### src/rtl/accel_job_sequencer.sv
// accel_job_sequencer: second bus master that offloads a batch of factorial jobs to the accelerator.
// Define SEQ_TIMEOUT_EN to add a per-word watchdog on the accelerator done flag.
module accel_job_sequencer #(
  parameter logic [31:0] ACCEL_BASE = 32'h0000_0800,
  parameter int unsigned DONE_BIT   = 3,
  parameter int unsigned TIMEOUT    = 1024
) (
  input  logic        Clk,
  input  logic        Rst,
  input  logic        start,
  input  logic [31:0] src_addr,
  input  logic [31:0] dst_addr,
  input  logic [15:0] count,
  output logic        busy,
  output logic        done,
  output logic        error,
  output logic [15:0] words_done,
  output logic [31:0] addr_dm,
  output logic [31:0] wd_dm,
  output logic        we,
  input  logic [31:0] rd_dm,
  input  logic [3:0]  ex_int
);
  // IDLE wait start | NEXT word/end decision | RD_SRC fetch operand | WR_ARG/WR_GO program accel
  // WAIT_DONE wait done flag | RD_RES fetch result (clears flag) | WR_DST store result
  typedef enum logic [2:0] {
    S_IDLE, S_NEXT, S_RD_SRC, S_WR_ARG, S_WR_GO, S_WAIT_DONE, S_RD_RES, S_WR_DST
  } state_e;

  localparam logic [1:0] DONE_IDX = DONE_BIT[1:0];

  state_e      state_q;
  logic [31:0] src_q;
  logic [31:0] dst_q;
  logic [31:0] data_q;
  logic [15:0] cnt_q;
  logic [15:0] words_done_q;
  logic        busy_q;
  logic        done_q;
  logic [31:0] offset;
  logic        acc_done;
  logic        unused_ex_int;

  assign offset        = {14'd0, words_done_q, 2'b00};
  assign acc_done      = ex_int[DONE_IDX];
  assign unused_ex_int = ^ex_int;

`ifdef SEQ_TIMEOUT_EN
  localparam int unsigned TW = (TIMEOUT > 1) ? $clog2(TIMEOUT) : 1;
  logic [TW-1:0] tmr_q;
  logic          error_q;
  assign error = error_q;
`else
  assign error = 1'b0;
`endif

  assign busy       = busy_q;
  assign done       = done_q;
  assign words_done = words_done_q;

  always_ff @(posedge Clk or negedge Rst) begin
    if (!Rst) begin
      state_q      <= S_IDLE;
      src_q        <= '0;
      dst_q        <= '0;
      data_q       <= '0;
      cnt_q        <= '0;
      words_done_q <= '0;
      busy_q       <= 1'b0;
      done_q       <= 1'b0;
`ifdef SEQ_TIMEOUT_EN
      tmr_q        <= '0;
      error_q      <= 1'b0;
`endif
    end else begin
      done_q <= 1'b0;
      case (state_q)
        S_IDLE: begin
          if (start) begin
            src_q        <= src_addr;
            dst_q        <= dst_addr;
            cnt_q        <= count;
            words_done_q <= '0;
            busy_q       <= 1'b1;
`ifdef SEQ_TIMEOUT_EN
            error_q      <= 1'b0;
`endif
            state_q      <= S_NEXT;
          end
        end
        S_NEXT: begin
          if (words_done_q == cnt_q) begin
            done_q  <= 1'b1;
            busy_q  <= 1'b0;
            state_q <= S_IDLE;
          end else begin
            state_q <= S_RD_SRC;
          end
        end
        S_RD_SRC: begin
          data_q  <= rd_dm;
          state_q <= S_WR_ARG;
        end
        S_WR_ARG: state_q <= S_WR_GO;
        S_WR_GO: begin
`ifdef SEQ_TIMEOUT_EN
          tmr_q   <= TW'(TIMEOUT - 1);
`endif
          state_q <= S_WAIT_DONE;
        end
        S_WAIT_DONE: begin
          // A flag that was already latched when we arrive is taken immediately.
          if (acc_done) begin
            state_q <= S_RD_RES;
          end
`ifdef SEQ_TIMEOUT_EN
          else if (tmr_q == '0) begin
            error_q <= 1'b1;
            done_q  <= 1'b1;
            busy_q  <= 1'b0;
            state_q <= S_IDLE;
          end else begin
            tmr_q <= tmr_q - TW'(1);
          end
`endif
        end
        S_RD_RES: begin
          data_q  <= rd_dm;
          state_q <= S_WR_DST;
        end
        S_WR_DST: begin
          words_done_q <= words_done_q + 16'd1;
          state_q      <= S_NEXT;
        end
        default: state_q <= S_IDLE;
      endcase
    end
  end

  always_comb begin
    addr_dm = '0;
    wd_dm   = '0;
    we      = 1'b0;
    case (state_q)
      S_RD_SRC: addr_dm = src_q + offset;
      S_WR_ARG: begin
        addr_dm = ACCEL_BASE;
        wd_dm   = data_q;
        we      = 1'b1;
      end
      S_WR_GO: begin
        addr_dm = ACCEL_BASE + 32'h4;
        wd_dm   = 32'h1;
        we      = 1'b1;
      end
      S_RD_RES: addr_dm = ACCEL_BASE + 32'hC;
      S_WR_DST: begin
        addr_dm = dst_q + offset;
        wd_dm   = data_q;
        we      = 1'b1;
      end
      default: ;
    endcase
  end

endmodule

### config.mk
export PLATFORM = ihp-sg13g2
export DESIGN_NAME = accel_job_sequencer
export DESIGN_NICKNAME = d
export VERILOG_FILES = /design/src/rtl/accel_job_sequencer.sv
export SDC_FILE = /design/constraint.sdc
export NUM_CORES = 1
export LEC_CHECK = 0
export BUFFER_PORTS_ARGS = -buffer_cell sg13g2_buf_4
export CORE_UTILIZATION = 55
export CTS_CLUSTER_DIAMETER = 30
export DETAILED_ROUTE_END_ITERATION = 8
export PLACE_DENSITY_LB_ADDON = 0.25
export SLEW_MARGIN = 0
export SYNTH_ARGS = -nofsm -noshare
export SYNTH_HDL_FRONTEND = slang
export SYNTH_SLANG_ARGS = --single-unit
### constraint.sdc
create_clock -name Clk -period 2.9 [get_ports Clk]
set_input_delay 0.725 -clock Clk [delete_from_list [all_inputs] [get_ports Clk]]
set_output_delay 0.725 -clock Clk [all_outputs]
set_load 0.02 [all_outputs]
== Word-level counts from Yosys, hierarchy flattened ==
Index checks and enable logic that the tools add are counted.
Word-level totals
  input port bits: 119
  bits in registers: 133
  word-level logic and storage cells: 46
  output and inout bits: 84
Cells by class
  reduce and logical (&&, ||, !) cells: 10
  $add $sub $neg: 3
  muxes and demuxes: 14
  equal/unequal tests: 11
Operators with widths (count)
  $pmux 32 s5: 1
  $add 32x18->32: 2
  $pmux 32 s2: 1
  $pmux 16 s2: 1
  $pmux 3 s8: 1
  $add 16x1->16 const B: 1
  $eq 16x16->1: 1
  $mux 16: 1
  $eq 3x3->1 const B: 4
  $eq 3x2->1 const B: 2
  $mux 3: 2
  $ne 2x2->1 const B: 3
  $reduce_and 2->1: 3
  $mux 1: 5
  $reduce_bool 2->1: 2
  $reduce_or 2->1: 2
  $eq 3x1->1 const B: 1
  $logic_not 3->1: 1
  $reduce_and 3->1: 1
  $reduce_or 3->1: 1
  $mux 2: 1
  $pmux 1 s2: 1

== Logic depth before layout (Yosys ltp) ==
Gate-level depths: netlist of the first run.
  depth in word-level cells: 3
  depth in mapped cells: 16
  mapped depth without buffers: 10

== Worst setup path after synthesis of the first run ==
OpenSTA, ideal clock, no wires.
  kind: register -> output
  start point: reg state_q[2]
  end point: out addr_dm[27]
  required time: 2.175 ns
  arrival: 1.899 ns
  stages on the path, launching flop included: 16
  setup slack: 0.276 ns
  path buffers: 5
  cells stage by stage: dfrbpq_1 buf_8 and3_1 buf_2 buf_2 mux2_1 a21oi_1 nand2_1 a221oi_1 a221oi_1 o21ai_1 buf_4 and3_1 buf_8 a221oi_1 nor3_1
On the way
  cells in the longest elaborated chain, start to end: 2
  elaborated cells on any way between the ends: 6
  classes of those cells: 5 x eq/ne; 1 x mux
RTL lines
  start, declared: line 32  | state_e state_q;
  start signal, assigned: line 63  | state_q <= S_IDLE;
  start signal, assigned: line 88  | state_q <= S_NEXT;
  start signal, assigned: line 95  | state_q <= S_IDLE;
  $eq 3x3->1 or $eq 3x2->1 (tied branches): line 144  | case (state_q)
  $pmux 32 s5 (*): line 144
  end, declared: line 18  | output logic [31:0] addr_dm,
Every way passes the cells marked *; elsewhere a longest branch is shown, timed or not.

== Worst setup path in the final report of the first run ==
  start point: reg state_q[0]
  end point: out addr_dm[18]
The elaborated chain is that of the path after synthesis.

==> flow_summary.toml, run 1 <==
[yosys]
yosys.cell_types.count = 34
synthSimpleGateAreaFrac = 0.149
synth_xor_area_frac = 0.0502
yosys_warnings = 1
synth_area_leaders = "dfrbpq_1 (47%), mux2_1 (19%), and2_1 (3.8%), o21ai_1 (3.3%), buf_1 (2.7%)"
synth_top_cell_by_area = "dfrbpq_1"
syn_nets = 885
ys.flop_type = "dfrbpq_1"
synth_comb_area_leader = "multiplexers"
synth_common_cells = "mux2_1 (142), dfrbpq_1 (133), and2_1 (58)"
synth_top_area_share = 0.470
synthCells = 766
synth_most_common_cell = "mux2_1"
syn_area_um2 = 13900
yosysSeqAreaShare = 0.470
ys_ff_latch = 133
synth.avg_cell_area_um2 = 18.1
synthMuxAreaShare = 0.186
synth-compound-area-share = 0.0915

[sta]
period_needed_ns = 3.28
timing.final.crit_share = 1.13
setup_violations = 23
drv_fanout = 1
finalHoldViolCount = 0
max_freq_ghz = 0.305
rsz0062_at_grt = "yes"
clock_skew_ns = 0.00638
worstMarginPinSlew_ns = 0.390
slew_headroom = 0.845
holdWs_ns = 0.309
drv_slew = 0
setup_ws_ns = -0.380

[route]
dr_total_vias = 6818
drt-wirelength-per-cell_um = 29.6
routed_via_density = 6.13
drt_first_pass_iters = 5
drt_wl_total_um = 33000
drc = 0
drtIter0Drc = 464
antenna_left = 0

[cts]
holdBufCountCts = 0
cts_tree = "done"
path_clk_slew_ns = 0.03
cts_made_buffers = 49
cts_buffer_depth = 3
h-tree-depth = 5
clockRootBuffer = "buf_8"
cts.sinks = 133
clk_latency_ns = 0.37

[flow_run]
drv_cap = 0

[floorplanning]
die_x_um = 194
die_y_um = 194
die_area_um2 = 37600
initial_core_util = 0.565
ioPinCount = 203
tap_cells = 0
core-area_um2 = 24500
fp-row-count = 41

[grt]
grt_pass1_vias = 7050
grt_start_max_net_pins = 17
antenna_found_initial = 0
grt_overflow = 0
grt_pass1_wl_um = 50600
grt_use_total = 0.118

[worst_setup_path]
cp-end-kind = "output port"
worstPathRequired_ns = 2.17
reg2reg_slack_ns = 0.50
crit_type = "flip-flop to output port"
cp_max_fo = 4
startpoint_type = "flip-flop"
cp.arrival_ns = 2.55

[power_and_ir_drop]
leakagePower_nw = 531
p_per_area_nw_per_um2 = 507
vdd_drop_max_mv = 11.0
p_total_mw = 9.75

[status]
run_status = "complete, but fails checks"
violations = "fanout limit, setup timing"

[place]
hpwl_um = 25200
io_buffer_count = 198
dp.cells = 995
place_congestion = 0.565
pre_cts_ws_ns = -0.0644

[final_layout]
stdcell_count = 1113
area_growth_pct = 38.6
drive_gt1_frac = 0.288
diodes = 0
utilization = 0.783
final_nets = 1229

[min_path]
min_path_type = "flip-flop to flip-flop"
==> cells by family after synthesis <==
logic type / count (synthesis)
and+or+nand+nor: 231
muxes: 142
DFF: 133
AOI/OAI and AO/OA: 124
buffers and inverters: 87
xor gates and xnor gates: 48
other: 1
==> registers in the layout (all words and copies together), names as in the netlist <==
signal      count
state_q         3
words_done     16
cnt_q          16
done            1
dst_q          32
busy            1
data_q         32
src_q          32
==> cell usage in the layout (no fill, tap or decap), drive strengths merged, types with 23 or more instances in the layout <==
cell type,count
nor2,47
and2,58
o21ai,51
a21oi,47
inv,26
nand2,39
buf,408
mux2,142
dfrbpq,133
xor2,25
xnor2,23
nand3,26
==> layer usage <==
metal | track usage | up-vias | routed length, µm
Metal5 | 0 | - | 27
Metal4 | 0.00628 | 6 | 1580
Metal3 | 0.182 | 243 | 14300
Metal2 | 0.299 | 3130 | 17000
Metal1 | - | 3439 | -
==> area by class of cell <==
| type | instances | area, µm² |
|---|---|---|
| clock buffer | 49 | 1500 |
| clock inverter | 5 | 27.2 |
| fill | 919 | 5320 |
| inverter | 21 | 114 |
| multi-input combinational | 545 | 6730 |
| sequential | 133 | 6520 |
| tie | 1 | 7.26 |
| timing repair buffer | 359 | 4330 |
==> report_power, final <==
part | switching [mW] | total [mW] | internal, mW
combinational | 1.61 | 3.43 | 1.82
clock | 0.666 | 2.30 | 1.64
sequential | 0.388 | 4.01 | 3.62
==> per-stage QoR <==
step / instance area, µm² / setup TNS, ns
floorplan: 13900 / 0
global placement: 16900 / -0.0340
detailed placement: 16900 / -0.364
CTS: 19200 / -6.28
global route: 19200 / -9.51
finish: 19200 / -6.16
==> worst max-delay path, cell delays in order, from the launching register on <==
cell,delay (ns)
dfrbpq_2,0.20
nand3_1,0.10
buf_4,0.12
buf_8,0.08
mux2_1,0.14
nand3_1,0.10
a221oi_1,0.24
a221oi_1,0.18
a221oi_1,0.24
buf_2,0.14
nand3b_1,0.17
buf_2,0.14
a21oi_2,0.07
o21ai_1,0.08
and3_1,0.11
buf_4,0.09
==> final timing paths <==
check                                  startpoint                         end  cells after the start
setup / recovery           state_q[0]$_DFFE_PN0P_                 addr_dm[18]                     15
min in group asynchronous                     Rst       src_q[28]$_DFFE_PN0P_                      1
setup reg to reg           state_q[0]$_DFFE_PN0P_  words_done[15]$_DFFE_PN0P_                     27
max in group asynchronous                     Rst      data_q[12]$_DFFE_PN0P_                      4
hold / removal                   busy$_DFFE_PN0P_            busy$_DFFE_PN0P_                      2
hold reg to reg                  busy$_DFFE_PN0P_            busy$_DFFE_PN0P_                      2
==> what timing repair did <==
action,CTS,global route
gates resized for setup,54,19
pin swaps,34,24
setup endpoints to repair,23,40
gates cloned,0,0
hold endpoints to repair,0,0
setup buffers,71,13
Power figures use the tool's default switching activity.
==> run 2: changes to the inputs <==
--- a/config.mk
+++ b/config.mk
@@ -7,9 +7,10 @@
 export LEC_CHECK = 0
 export BUFFER_PORTS_ARGS = -buffer_cell sg13g2_buf_4
 export CORE_UTILIZATION = 55
-export CTS_CLUSTER_DIAMETER = 30
+export CTS_CLUSTER_DIAMETER = 150
 export DETAILED_ROUTE_END_ITERATION = 8
 export PLACE_DENSITY_LB_ADDON = 0.25
+export SKIP_CTS_REPAIR_TIMING = 1
 export SLEW_MARGIN = 0
 export SYNTH_ARGS = -nofsm -noshare
 export SYNTH_HDL_FRONTEND = slang
==> run 2 against run 1 <==
  * The run still ends with fanout limit, setup timing unresolved
  * Design area down 2.5%
  * Clock power about the same
  * Clock skew up 0.00082 ns
  * Final cell count down 3.8%
  * Clock-buffer cell count unchanged
  * Sequential share of layout area up 0.87 points
  * Worst hold slack better by 0.0012 ns
  * Core utilization down 2.0 points
  * Critical endpoint is now addr_dm[21]
  * Largest cell class unchanged
==> flow_summary.toml, run 2 (synthesis results as in run 1) <==
[route]
drt_wl_total_um = 31900
routed_via_density = 6.15
metal4_length_um = 1180
antenna_left = 0
top_layer = "Metal4"
wl_metal2_um = 16600
drt_first_pass_iters = 5
drt-wirelength-per-cell_um = 29.8
wl_metal3_um = 14100
drc = 0
drtIter0Drc = 467
dr_total_vias = 6583

[sta]
max_freq_ghz = 0.302
slew_headroom = 0.846
clock_skew_ns = 0.00721
timing.final.crit_share = 1.14
worstMarginPinSlew_ns = 0.386
drv_slew = 0
finalHoldViolCount = 0
setup_violations = 22
drv_fanout = 1
period_needed_ns = 3.31
rsz0062_at_grt = "yes"
finalSetupTns_ns = -6.92
setup_ws_ns = -0.406

[worst_setup_path]
crit_top_cell = "buf_8"
cp_max_fo = 8
startpoint = "state_q[0]$_DFFE_PN0P_"
slowest_delay_ns = 0.23
worst_path_max_delay_cell = "nand4_1"
path_buf_inv = 7
cp-end-kind = "output port"
crit_type = "flip-flop to output port"
crit_family = "buffers and inverters"
cp.arrival_ns = 2.58
r2r_start = "words_done[2]$_DFFE_PN0P_"
startpoint_type = "flip-flop"
worstPathRequired_ns = 2.17
path_cells = "nand3_1 -> buf_4 -> buf_8 -> buf_8 -> buf_8 -> a21oi_2 -> xnor2_1 -> nand4_1 -> nor2_1 -> a221oi_1 -> buf_2 -> o21ai_1 -> buf_1 -> nand3_1 -> xor2_1 -> o21ai_1 -> buf_4"

[cts]
cts.sinks = 133
cts_tree = "done"
path_clk_slew_ns = 0.02
clk_latency_ns = 0.37
h-tree-depth = 5
clockRootBuffer = "buf_8"
cts_made_buffers = 49
cts_buffer_depth = 3

[grt]
grt_pass1_wl_um = 47400
grt_overflow = 0
grt_use_total = 0.111
grt_pass1_vias = 6648
grt_start_max_net_pins = 17
antenna_found_initial = 0

[floorplanning]
die_y_um = 194
initial_core_util = 0.565
die_area_um2 = 37600
fp-row-count = 41
ioPinCount = 203
tap_cells = 0
core-area_um2 = 24500
die_x_um = 194

[place]
hpwl_um = 25200
io_buffer_count = 198
place_congestion = 0.565
pre_cts_ws_ns = -0.0644

[final_layout]
drive_gt1_frac = 0.274
top_regs = "data_q: 32 flops, dst_q: 32 flops, src_q: 32 flops"
n_fill_cell = 973
layout_commonest_cell = "buf_4"
area_growth_pct = 35.2
multi_input_area_um2 = 6680
diodes = 0
regArea_um2 = 6520
layout_common_cells = "buf_4 (196), mux2_1 (141), dfrbpq_1 (130)"
final_nets = 1187

[power_and_ir_drop]
p_per_area_nw_per_um2 = 509
leakagePower_nw = 547
vdd_drop_max_mv = 9.56

[flow_run]
drv_cap = 0

[status]
violations = "fanout limit, setup timing"
run_status = "complete, but fails checks"

[min_path]
min_from = "busy$_DFFE_PN0P_"
min_path_type = "flip-flop to flip-flop"
==> run 2: cell count changes in the layout (fill, tap and decap cells not counted), sizes merged <==
cell	before	now
buf	408	366
==> run 2: metal layers <==
layer	track usage	vias to the layer above
Metal1	-	3354
Metal2	0.277	3030
Metal3	0.175	199
Metal4	0.00119	0
Metal5	0	-
==> run 2: worst paths after layout <==
| check | end | slack (ns) | depth (start not counted) |
|---|---|---|---|
| max | addr_dm[21] | -0.41 | 17 |
| min | busy$_DFFE_PN0P_ | 0.31 | 2 |
| max reg2reg | words_done[15]$_DFFE_PN0P_ | 0.86 | 11 |
| min reg2reg | busy$_DFFE_PN0P_ | 0.31 | 2 |
| max in group asynchronous | data_q[12]$_DFFE_PN0P_ | 1.60 | 4 |
| min in group asynchronous | src_q[28]$_DFFE_PN0P_ | 0.61 | 1 |
==> run 2: cell type report <==
| type | count | area share |
|---|---|---|
| repair buffers | 317 | 0.208 |
| flip-flops and latches | 133 | 0.348 |
| tie cells | 1 | 0.000387 |
| clock buffers | 49 | 0.0802 |
| multi-input cells | 545 | 0.356 |
| clock inverters | 5 | 0.00145 |
| inverters | 21 | 0.00610 |
==> run 2: power breakdown <==
group	internal [mW]	total [mW]	switching, mW
Clock	1.64	2.30	0.665
Combinational	1.71	3.23	1.53
Sequential	3.62	4.01	0.388
Total	6.97	9.55	2.58
==> run 2: per-stage QoR <==
stage          instance area [µm²]  instances  total power, mW  hold WS (ns)  utilization
2_1_floorplan                13900        766             6.02         0.298            -
3_3_place_gp                 16900        995             6.96         0.291        0.687
3_5_place_dp                 16900        995             7.09         0.300        0.687
4_1_cts                      18400       1049             9.42         0.307        0.749
5_1_grt                      18800       1071             9.98         0.322        0.764
6_report                     18800       1071             9.55         0.311        0.764
==> run 2: worst min-delay path, cell delays in order (launching register included) <==
cell and delay [ns]:
dfrbpq_1 0.18, inv_1 0.04, o21ai_1 0.05
